`src/rtl/display_pkg.sv`:
```
// Shared display constants and the fetch-arbiter state type, also used by the 480p timing generator.
package display_pkg;

    typedef enum logic [0:0] {
        FS_ACTIVE = 1'b0,
        FS_BLANK  = 1'b1
    } fetch_state_e;

    // Horizontal blanking pixels per line at 640x480.
    localparam int HBLANK_PIX = 160;

endpackage

```
`src/rtl/rr_arbiter.sv`:
```
// Combinational round-robin picker: the first asserted request at or after ptr wins.
module rr_arbiter #(
    parameter int N  = 4,
    parameter int PW = (N > 1) ? $clog2(N) : 1
) (
    input  logic [N-1:0]  req,
    input  logic [PW-1:0] ptr,
    output logic [N-1:0]  gnt,
    output logic [PW-1:0] idx,
    output logic          found
);

    logic [PW-1:0] pos_s;
    logic          hit_s;

    // Walk the N positions in priority order starting at ptr.
    always_comb begin
        gnt   = {N{1'b0}};
        idx   = {PW{1'b0}};
        found = 1'b0;
        pos_s = {PW{1'b0}};
        hit_s = 1'b0;
        for (int k = 0; k < N; k++) begin
            pos_s      = PW'((int'(ptr) + k) % N);
            hit_s      = !found && req[pos_s];
            gnt[pos_s] = hit_s;
            idx        = hit_s ? pos_s : idx;
            found      = found | hit_s;
        end
    end

endmodule

```
`src/rtl/sprite_fetch_arbiter.sv`:
```
// Shares one sprite/glyph ROM port among N_REQ requesters, granting reads only during blanking,
// with a per-blank grant budget, fixed-latency tagged read return and sticky overrun reporting.
module sprite_fetch_arbiter
    import display_pkg::*;
#(
    parameter int N_REQ   = 4,
    parameter int ADDRW   = 10,
    parameter int DATAW   = 16,
    parameter int ROM_LAT = 2,
    parameter int MAX_GNT = HBLANK_PIX
) (
    input  logic                   clk_pix,
    input  logic                   rst_pix_n,
    input  logic                   de,
    input  logic                   frame,
    input  logic [N_REQ-1:0]       req,
    input  logic [N_REQ*ADDRW-1:0] addr,
    output logic [N_REQ-1:0]       gnt,
    output logic                   rom_en,
    output logic [ADDRW-1:0]       rom_addr,
    input  logic [DATAW-1:0]       rom_data,
    output logic [N_REQ-1:0]       rvalid,
    output logic [DATAW-1:0]       rdata,
    output logic                   busy,
    output logic                   overrun
);

    localparam int PW   = (N_REQ > 1) ? $clog2(N_REQ) : 1;
    localparam int CW   = $clog2(MAX_GNT + 1);
    localparam int LAST = ROM_LAT - 1;
    localparam logic [CW-1:0] CNT_MAX = CW'(MAX_GNT);
    localparam logic [CW-1:0] CNT_ONE = CW'(1'b1);
    localparam logic [PW-1:0] PTR_TOP = PW'(N_REQ - 1);

    fetch_state_e      state_r;
    logic [CW-1:0]     cnt_r;
    logic [CW-1:0]     cnt_eff_s;
    logic [PW-1:0]     ptr_r;
    logic [PW-1:0]     win_idx_s;
    logic [N_REQ-1:0]  arb_gnt_s;
    logic              arb_found_s;
    logic              gnt_en_s;
    logic              gnt_any_s;
    logic              de_rise_s;
    logic [ADDRW-1:0]  addr_a_s [N_REQ];

    logic              rom_en_r;
    logic [ADDRW-1:0]  rom_addr_r;
    logic              busy_r;
    logic              overrun_r;
    logic [ROM_LAT-1:0] tag_vld_r;
    logic [PW-1:0]     tag_idx_r [ROM_LAT];
    logic [N_REQ-1:0]  rvalid_r;
    logic [DATAW-1:0]  rdata_r;

    for (genvar g = 0; g < N_REQ; g++) begin : g_addr
        assign addr_a_s[g] = addr[g*ADDRW +: ADDRW];
    end

    rr_arbiter #(.N(N_REQ), .PW(PW)) u_rr (
        .req   (req),
        .ptr   (ptr_r),
        .gnt   (arb_gnt_s),
        .idx   (win_idx_s),
        .found (arb_found_s)
    );

    // Grant qualification; the first blank cycle sees a fresh budget before cnt_r is cleared.
    always_comb begin
        cnt_eff_s = (state_r == FS_BLANK) ? cnt_r : {CW{1'b0}};
        gnt_en_s  = rst_pix_n && !de && (cnt_eff_s < CNT_MAX);
        gnt_any_s = gnt_en_s && arb_found_s;
        gnt       = gnt_en_s ? arb_gnt_s : {N_REQ{1'b0}};
        de_rise_s = (state_r == FS_BLANK) && de;
    end

    // Blank/active FSM, grant budget, RR pointer, ROM request and overrun flag.
    always_ff @(posedge clk_pix) begin
        if (!rst_pix_n) begin
            state_r    <= FS_ACTIVE;
            cnt_r      <= {CW{1'b0}};
            ptr_r      <= {PW{1'b0}};
            rom_en_r   <= 1'b0;
            rom_addr_r <= {ADDRW{1'b0}};
            busy_r     <= 1'b0;
            overrun_r  <= 1'b0;
        end else begin
            case (state_r)
                FS_ACTIVE: begin
                    if (!de) begin
                        state_r <= FS_BLANK;
                        cnt_r   <= gnt_any_s ? CNT_ONE : {CW{1'b0}};
                    end else begin
                        state_r <= FS_ACTIVE;
                        cnt_r   <= cnt_r;
                    end
                end
                FS_BLANK: begin
                    if (de) begin
                        state_r <= FS_ACTIVE;
                        cnt_r   <= cnt_r;
                    end else begin
                        state_r <= FS_BLANK;
                        cnt_r   <= gnt_any_s ? cnt_r + CNT_ONE : cnt_r;
                    end
                end
                default: begin
                    state_r <= FS_ACTIVE;
                    cnt_r   <= {CW{1'b0}};
                end
            endcase

            // frame takes priority: a same-cycle grant was already arbitrated with the old pointer.
            if (frame) begin
                ptr_r <= {PW{1'b0}};
            end else if (gnt_any_s) begin
                ptr_r <= (win_idx_s == PTR_TOP) ? {PW{1'b0}} : win_idx_s + PW'(1'b1);
            end else begin
                ptr_r <= ptr_r;
            end

            rom_en_r <= gnt_any_s;
            if (gnt_any_s) begin
                rom_addr_r <= addr_a_s[win_idx_s];
            end else begin
                rom_addr_r <= rom_addr_r;
            end

            busy_r <= gnt_any_s | (|tag_vld_r);

            if (de_rise_s && (|req)) begin
                overrun_r <= 1'b1;
            end else if (frame) begin
                overrun_r <= 1'b0;
            end else begin
                overrun_r <= overrun_r;
            end
        end
    end

    // Tag pipeline: remembers which requester owns each in-flight read and returns its data.
    always_ff @(posedge clk_pix) begin
        if (!rst_pix_n) begin
            tag_vld_r <= {ROM_LAT{1'b0}};
            for (int s = 0; s < ROM_LAT; s++) begin
                tag_idx_r[s] <= {PW{1'b0}};
            end
            rvalid_r <= {N_REQ{1'b0}};
            rdata_r  <= {DATAW{1'b0}};
        end else begin
            tag_vld_r[0] <= gnt_any_s;
            tag_idx_r[0] <= win_idx_s;
            for (int s = 1; s < ROM_LAT; s++) begin
                tag_vld_r[s] <= tag_vld_r[s-1];
                tag_idx_r[s] <= tag_idx_r[s-1];
            end
            if (tag_vld_r[LAST]) begin
                rvalid_r <= {{(N_REQ-1){1'b0}}, 1'b1} << tag_idx_r[LAST];
                rdata_r  <= rom_data;
            end else begin
                rvalid_r <= {N_REQ{1'b0}};
                rdata_r  <= rdata_r;
            end
        end
    end

    assign rom_en   = rom_en_r;
    assign rom_addr = rom_addr_r;
    assign rvalid   = rvalid_r;
    assign rdata    = rdata_r;
    assign busy     = busy_r;
    assign overrun  = overrun_r;

endmodule

```
`config.mk`:
```
export PLATFORM = asap7
export DESIGN_NAME = sprite_fetch_arbiter
export DESIGN_NICKNAME = d
export VERILOG_FILES = /design/src/rtl/display_pkg.sv /design/src/rtl/rr_arbiter.sv /design/src/rtl/sprite_fetch_arbiter.sv
export SDC_FILE = /design/constraint.sdc
export NUM_CORES = 1
export LEC_CHECK = 0
export BUFFER_PORTS_ARGS = -buffer_cell BUFx2_ASAP7_75t_R
export CAP_MARGIN = 10
export CORE_MARGIN = 1
export CORE_UTILIZATION = 47
export CORNER = WC
export CTS_BUF_LIST = BUFx16f_ASAP7_75t_R
export CTS_CLUSTER_SIZE = 30
export DETAILED_ROUTE_END_ITERATION = 12
export PLACE_DENSITY = 0.78
export SLEW_MARGIN = 0
export SYNTH_ARGS = -nofsm -noshare
export SYNTH_HDL_FRONTEND = slang
export SYNTH_SLANG_ARGS = --single-unit
```
`constraint.sdc`:
```
# times in ps, capacitances in fF
create_clock -name clk_pix -period 371 [get_ports clk_pix]
set_input_delay 37.1 -clock clk_pix [delete_from_list [all_inputs] [get_ports clk_pix]]
set_output_delay 37.1 -clock clk_pix [all_outputs]
set_load 3 [all_outputs]
```
==> results of run 1 <==
[layer usage]
layer / vias to the layer above / part of all wire, %
M1: 1278 / -
M3: 201 / 46
M2: 1621 / 36
M4: 48 / 11
M5: 0 / 6.4
M6: 0 / 0
M7: - / 0
[cells by family after synthesis]
family                    Yosys count
buffers and inverters              90
xor gates and xnor gates            1
DFF                                49
and+or+nand+nor                    60
AOI/OAI and AO/OA                 110
[state kept, by name, summed over array words and instances, names as in the netlist]
register / cells
state_r: 1
cnt_r: 8
overrun: 1
tag_idx_r: 4
tag_vld_r: 2
rom_addr: 10
rdata: 16
rvalid: 4
ptr_r: 2
busy: 1
[synthesized netlist by cell type]
cell       n
AND2x2     9
AND3x1     6
AND4x1     4
AND4x2     1
AND5x2     1
AO211x2    1
AO21x1    30
AO32x1     3
AOI211x1   3
AOI21x1    1
BUFx2     32
BUFx3      7
DFFHQNx1  49
INVx1     50
INVx2      1
NAND2x1    6
NAND2x2    1
NAND3x1    1
NOR2x1     6
NOR2x2     1
OA211x2   42
OA21x2    16
OA221x2   10
OAI21x1    4
OR2x2     17
OR3x1      5
OR4x1      2
XNOR2x2    1
[power by group through the flow]
stage	combinational [mW]	sequential, mW	clock (mW)
2_1_floorplan	0.0456	0.137	0
3_3_place_gp	0.0643	0.136	0
3_5_place_dp	0.0650	0.136	0
4_1_cts	0.0674	0.133	0.136
5_1_grt	0.0717	0.133	0.139
6_report	0.0687	0.133	0.135
[worst register-to-register path: stages, from the launching register on]
cell      delay, ps
DFFHQNx1         86
BUFx3            40
OA211x2          66
BUFx6f           41
OA211x2          52
AO21x1           38
OA221x2          55
[worst paths after layout]
path | start | slack [ps] | end
hold reg to reg | tag_idx_r[0][0] | 72 | tag_idx_r[0][2]
setup reg to reg | ptr_r[1] | -14 | rom_addr[4]
setup / recovery | cnt_r[5] | -20 | gnt[2]
hold / removal | frame | 30 | ptr_r[1]
[metrics by stage]
| stage | util [%] | setup slack, ps | total power, mW | TNS (ps) |
|---|---|---|---|---|
| after global placement | 59.3 | -36.0 | 0.201 | -426 |
| after detailed placement | 59.3 | -44.1 | 0.202 | -548 |
| after global routing | 63.7 | -26.0 | 0.344 | -240 |
| after CTS | 63.1 | -16.9 | 0.336 | -105 |
| after floorplan | - | -0.722 | 0.182 | -1.38 |
| final | 63.7 | -19.5 | 0.337 | -142 |
[cell type report]
| class | count | area, µm² | area share, % |
|---|---|---|---|
| Clock buffer | 6 | 1.92 | 3.76 |
| Multi-Input combinational cell | 171 | 19.1 | 37.4 |
| Inverter | 51 | 2.26 | 4.42 |
| Timing Repair Buffer | 146 | 11.5 | 22.5 |
| Tap cell | 66 | 1.92 | 3.76 |
| Sequential cell | 49 | 14.3 | 27.9 |
| Clock inverter | 2 | 0.131 | 0.256 |
[repair_timing]
| item | in CTS | in global routing |
|---|---|---|
| setup endpoints to repair | 17 | 20 |
| gates resized for setup | 9 | 10 |
| setup buffers | 11 | 3 |
| gates cloned | 0 | 1 |
| pin swaps | 5 | 7 |
==> impl_metrics.ini, run 1 <==
[timing]
drv_slew = 0
fin_ws_ps = -19.5
tightest_slew_ps = 190
max_freq_mhz = 2560
min_period_over_period_pct = 105
timing.hold.ws_ps = 29.8
clock_skew_ps = 3.46
layout_min_cycle_time_ps = 391
grt_setup_unrepaired = yes
relSlewSlack_pct = 40.7
hold_viol = 0
finalSetupViolations = 13

[logic_synthesis]
synth_nets = 374
synthCells = 310
synth.top_cell.area_share_pct = 37.0
yosysUniqueCellTypes = 28
synthAdderAreaFrac_pct = 0
synth_area_leaders = DFFHQNx1, OA211x2, AO21x1
yosysTopAreaCell = DFFHQNx1
synth_seq_cells = 49
yosysSeqAreaShare_pct = 37.0
yosys.area_share.simple_pct = 14.9
synth_comb_area_leader = compound AO/OA/AOI/OAI gates
syn_area_per_cell_um2 = 0.124
synth_xor_xnor_area_share_pct = 0.416
synth_compound_area_share_pct = 34.2
yosysWarnings = 1
synth_area_um2 = 38.6

[placement]
gp_congestion = 0.533
hpwlAfterDp_um = 650
place_area_um2 = 47.6
portBuffers = 100
dpl.cell_count = 468

[critical_path]
crit_top_cell = BUFx3
cpMaxStageDelayCell = DFFHQNx1
cp_num_buf_inv = 2
cp-end-kind = primary output
cp_top_family = simple AND/OR/NAND/NOR gates
crit_type = flip-flop to primary output
startpoint_type = flip-flop
cpPeakStageDelay_ps = 82
worstPathCellList = AO211x2 > AND4x2 > BUFx3 > AND3x1 > BUFx3
path_depth = 5
worstRegToRegCells = 6
path_max_fanout = 3
arrival_ps = 353
cp.required_ps = 334

[grt]
grt_pass1_vias = 3193
busiest_layer = M2
globalRoute.totalOverflow = 0
grt_max_degree = 29
grt_pass1_wl_um = 1400
grtUsageTotal_pct = 8.71
m3_usage_pct = 17.0
grt_use_m2_pct = 17.6
grtUsagem4_pct = 3.78

[routing]
first_pass_iters = 4
ant_nets = 0
wl_per_cell_um = 1.77
route.m4.wl_um = 100
drc = 0
drtIter0Drc = 60
m3WireLength_um = 399
vias = 3148
wirelength_um = 871
wl_m2_um = 314
via_per_inst = 6.41

[power_and_ir_drop]
swShare_pct = 23.8
clkPwrFrac_pct = 40.1
p_int_uw = 256
p_leak_nw = 692
pwr-share-comb_pct = 20.4
p_sw_uw = 80.3
peakVddDrop_mv = 2.62
cellPowerDensity_nw_per_um2 = 6590
p_seq_share_pct = 39.5

[cts]
clock_sinks = 49
clock_path_buffers = 2
htreeDepth = 2
path_clk_slew_ps = 17
ctsHoldBuffers = 0
cts_inserted_buffers = 5
root_buffer = BUFx16f
clk_latency_ps = 57
cts_tree = done

[final_layout]
diodes = 0
fill_cells = 406
finalNonFillerCells = 491
drive_gt1_share_pct = 60.5
final_area_um2 = 51.2
final_cell_mix = BUFx2, INVx1, DFFHQNx1, OA211x2, AO21x1
nets = 488
final_common_cell = BUFx2
syn_to_final_growth_pct = 32.7

[floorplan]
die_area_um2 = 122
initial_core_util_pct = 48.0
core_um2 = 80.4
die_h_um = 11.1
rows = 33
fp.dieW_um = 11.1
io_pins = 101

[min_path]
hold_path_depth = 4
min_path_type = input pin to flip-flop

[run_status]
violations = negative setup slack
status = complete, but fails checks

[flow_run]
max_cap_violations = 0
Power figures use the tool's default switching activity.
==> run 2, diff against run 1 <==
==> constraint.sdc (replaced) <==
# times in ps, capacitances in fF
create_clock -name clk_pix -period 371 [get_ports clk_pix]
set_input_delay 0 -clock clk_pix [delete_from_list [all_inputs] [get_ports clk_pix]]
set_output_delay 0 -clock clk_pix [all_outputs]
set_load 3 [all_outputs]
==> impl_metrics.ini, run 2 (synthesis results as in run 1) <==
[routing]
wirelength_um = 808
m3WireLength_um = 362
first_pass_iters = 4
wl_m2_um = 308
ant_nets = 0
via_per_inst = 6.34
drtIter0Drc = 73
drc = 0
vias = 3029
wl_per_cell_um = 1.69
routed.top_layer = M5
route.m4.wl_um = 84

[power_and_ir_drop]
cellPowerDensity_nw_per_um2 = 6920
p_leak_nw = 666
peakVddDrop_mv = 4.15

[floorplan]
rows = 33
io_pins = 101
core_um2 = 80.4
die_area_um2 = 122
fp.dieW_um = 11.1
initial_core_util_pct = 48.0
die_h_um = 11.1

[critical_path]
worstPathCellList = NAND2x1 > OA211x2 > BUFx6f > OA211x2 > AO21x1 > OA221x2
crit_type = flip-flop to flip-flop
crit_top_cell = OA211x2
cp.required_ps = 420
cpMaxStageDelayCell = DFFHQNx1
cp-end-kind = flip-flop
arrival_ps = 421
startpoint_type = flip-flop
path_max_fanout = 16
cp_num_buf_inv = 1
cp_top_family = compound AO/OA/AOI/OAI gates
cpPeakStageDelay_ps = 90

[final_layout]
syn_to_final_growth_pct = 30.3
finalNonFillerCells = 478
drive_gt1_share_pct = 59.0
final_area_um2 = 50.3
final_cell_mix = BUFx2, INVx1, DFFHQNx1, OA211x2, AO21x1
final_common_cell = BUFx2
diodes = 0
nets = 475
largest_register_ffs = 16

[timing]
fin_ws_ps = -1.92
finalSetupViolations = 2
max_freq_mhz = 2680
clock_skew_ps = 3.49
relSlewSlack_pct = 39.8
tightest_slew_ps = 193
hold_viol = 0
grt_setup_unrepaired = yes
min_period_over_period_pct = 101
drv_slew = 0
layout_min_cycle_time_ps = 373
fin_setup_tns_ps = -2.09

[grt]
grt_pass1_wl_um = 1310
grt_max_degree = 38
globalRoute.totalOverflow = 0
grtUsageTotal_pct = 8.12
grt_pass1_vias = 3040

[cts]
clock_path_buffers = 2
clk_latency_ps = 56
clock_sinks = 49
cts_tree = done
htreeDepth = 2
root_buffer = BUFx16f
path_clk_slew_ps = 17
cts_inserted_buffers = 5

[run_status]
violations = negative setup slack
status = complete, but fails checks

[placement]
hpwlAfterDp_um = 609
gp_congestion = 0.528
place_area_um2 = 46.8
dpl.cell_count = 457
portBuffers = 100
post-place-ws_ps = -2.23

[flow_run]
max_cap_violations = 0

[min_path]
min_path_type = input pin to flip-flop
-- run 2: cell types whose count changed in the layout (fill, tap and decap cells not counted), sizes merged --
cell / change
INV: -1
BUF: -12
-- run 2: final cells by class --
cell class	count	area (µm²)
clock buffer	7	2.25
sequential	49	14.3
inverter	51	2.25
multi-input combinational	171	19.2
tap	66	1.92
fill	394	30.1
timing repair buffer	133	10.3
clock inverter	1	0.0437
-- run 2: layer usage --
metal	vias up	GRT usage [%]
M1	1251	-
M2	1555	17.7
M3	177	15.1
M4	46	3.09
M5	0	4.13
M6	0	0
M7	-	0
-- run 2: per-stage QoR --
stage | utilization (%) | hold WS, ps | power (mW)
2_1_floorplan | - | 25.1 | 0.182
3_3_place_gp | 58.2 | 57.9 | 0.199
3_5_place_dp | 58.2 | 56.5 | 0.200
4_1_cts | 61.9 | 1.58 | 0.348
5_1_grt | 62.5 | 2.34 | 0.355
6_report | 62.5 | 2.64 | 0.348
-- run 2: final timing paths --
path,start,endpoint,slack (ps),cells past startpoint
min,rst_pix_n,tag_vld_r[1],3,2
max,ptr_r[0],rom_addr[4],-2,6
max reg2reg,ptr_r[0],rom_addr[4],-2,6
min reg2reg,tag_idx_r[0][1],tag_idx_r[0][3],70,1
-- run 2: timing repair --
action,CTS,global route
hold buffers,1,0
pin swaps,5,10
setup buffers,8,6
hold endpoints to repair,2,0
setup endpoints to repair,10,15
resized for setup,3,5
-- run 2: power by group --
| part | switching [mW] | internal [mW] |
|---|---|---|
| Sequential | 0.00183 | 0.131 |
| Clock | 0.0469 | 0.102 |
| Combinational | 0.0307 | 0.0347 |
| Total | 0.0794 | 0.268 |
-- run 2: worst register-to-register path, stage delays in order (launching register included) --
cell and delay, ps:
DFFHQNx1 90, NAND2x1 24, OA211x2 67, BUFx6f 40, OA211x2 52, AO21x1 38, OA221x2 55
==> run 3, diff against run 2 <==
--- a/config.mk
+++ b/config.mk
@@ -7,10 +7,12 @@
 export LEC_CHECK = 0
 export BUFFER_PORTS_ARGS = -buffer_cell BUFx2_ASAP7_75t_R
 export CAP_MARGIN = 10
+export CORE_ASPECT_RATIO = 0.75
 export CORE_MARGIN = 1
 export CORE_UTILIZATION = 47
 export CORNER = WC
 export CTS_BUF_LIST = BUFx16f_ASAP7_75t_R
+export CTS_CLUSTER_DIAMETER = 30
 export CTS_CLUSTER_SIZE = 30
 export DETAILED_ROUTE_END_ITERATION = 12
 export PLACE_DENSITY = 0.78
==> impl_metrics.ini, run 3 (synthesis results as in run 1) <==
[placement]
hpwlAfterDp_um = 628
gp_congestion = 0.555
portBuffers = 100
dpl.cell_count = 448
post-place-ws_ps = 0.434
place_area_um2 = 46.5

[critical_path]
crit_type = flip-flop to flip-flop
arrival_ps = 425
crit_top_cell = OA211x2
timing.rr.start = ptr_r[0]
path_max_fanout = 20
setup.worst_path.start = ptr_r[0]
worstPathCellList = NAND2x1 > OA211x2 > BUFx6f > OA211x2 > AO21x1 > OA221x2
cp-end-kind = flip-flop
cpMaxStageDelayCell = DFFHQNx1
cp.required_ps = 420
r2r-end = rom_addr[6]
startpoint_type = flip-flop
r2r_slack_ps = -5
crit_path_end = rom_addr[6]
worstRegToRegCells = 6
cpPeakStageDelay_ps = 92

[cts]
clock_path_buffers = 2
path_clk_slew_ps = 17
clock_sinks = 49
cts_tree = done
htreeDepth = 2
cts_inserted_buffers = 5
root_buffer = BUFx16f
clk_latency_ps = 56

[timing]
layout_min_cycle_time_ps = 376
relSlewSlack_pct = 43.0
drv_slew = 0
tightest_slew_ps = 182
fin_ws_ps = -5.46
min_period_over_period_pct = 101
max_freq_mhz = 2660
clock_skew_ps = 3.31
finalSetupViolations = 5
hold_viol = 0
grt_setup_unrepaired = yes

[routing]
wl_per_cell_um = 1.76
first_pass_iters = 4
via_per_inst = 6.59
drtIter0Drc = 79
wirelength_um = 817
ant_nets = 0
vias = 3057
drc = 0

[final_layout]
final_cell_mix = BUFx2, INVx1, DFFHQNx1, OA211x2, AO21x1
fill_cells = 416
nets = 471
final_common_cell = BUFx2
final_area_um2 = 49.4
diodes = 0
syn_to_final_growth_pct = 27.9
utilization_pct = 62.6
drive_gt1_share_pct = 58.6
largest_register_ffs = 16
finalNonFillerCells = 464

[grt]
grt_max_degree = 31
globalRoute.totalOverflow = 0
grtUsageTotal_pct = 8.16
grt_pass1_wl_um = 1310
grt_pass1_vias = 3037

[min_path]
holdCritStartpoint = de
min_path_type = input pin to flip-flop

[power_and_ir_drop]
p_leak_nw = 654
peakVddDrop_mv = 4.40
cellPowerDensity_nw_per_um2 = 6530
finalPower_uw = 322

[floorplan]
fp.dieW_um = 12.5
die_area_um2 = 123
io_pins = 101
die_h_um = 9.85
core_um2 = 78.8
initial_core_util_pct = 49.0
rows = 28

[flow_run]
max_cap_violations = 0

[run_status]
status = complete, but fails checks
violations = negative setup slack
run 3: critical path, delay by kind of cell, from the launching register on:
family,cells,cell delay (ps)
buffers and inverters,1,41
flip-flops,1,92
AO/OA/AOI/OAI,4,209
AND/OR/NAND/NOR,1,23
run 3: how the worst min path moves through the flow:
stage	cells after the start	endpoint
6_report	3	state_r
5_1_grt	3	state_r
3_5_place_dp	4	ptr_r[0]
2_1_floorplan	3	ptr_r[1]
4_1_cts	3	state_r
3_3_place_gp	4	ptr_r[1]
run 3: metrics by stage:
stage | hold WS (ps) | TNS [ps]
2_1_floorplan | 25.1 | -1.38
3_3_place_gp | 60.7 | 0
3_5_place_dp | 58.4 | 0
4_1_cts | 9.58 | -9.98
5_1_grt | 13.8 | -91.7
6_report | 10.2 | -21.6
run 3: cell type report:
cell class	instances	area (µm²)	share of cell area, %
flip-flops and latches	49	14.3	29.0
repair buffers	129	10.0	20.3
clock inverters	3	0.452	0.916
well taps	56	1.63	3.31
clock buffers	5	1.60	3.25
inverters	51	2.25	4.55
multi-input cells	171	19.1	38.7
run 3: where the power goes:
part | switching [mW] | internal, mW
clock network | 0.0485 | 0.0758
logic | 0.0304 | 0.0340
registers | 0.00184 | 0.131
run 3: what timing repair did:
action / 4_1_cts / 5_1_grt
hold buffers: 1 / 0
resized for setup: 10 / 3
pin swaps: 5 / 9
endpoints found under the hold margin: 2 / 0
endpoints found under the setup margin: 6 / 16
cloned: 1 / 0
setup buffers: 6 / 3
run 3: metal layers:
layer	track usage [%]	wire length, µm	part of all wire, %
M2	17.6	292	36
M4	3.25	94	12
M5	4.56	70	8.6
M7	0	0	0
M3	14.9	360	44
M6	0	0	0
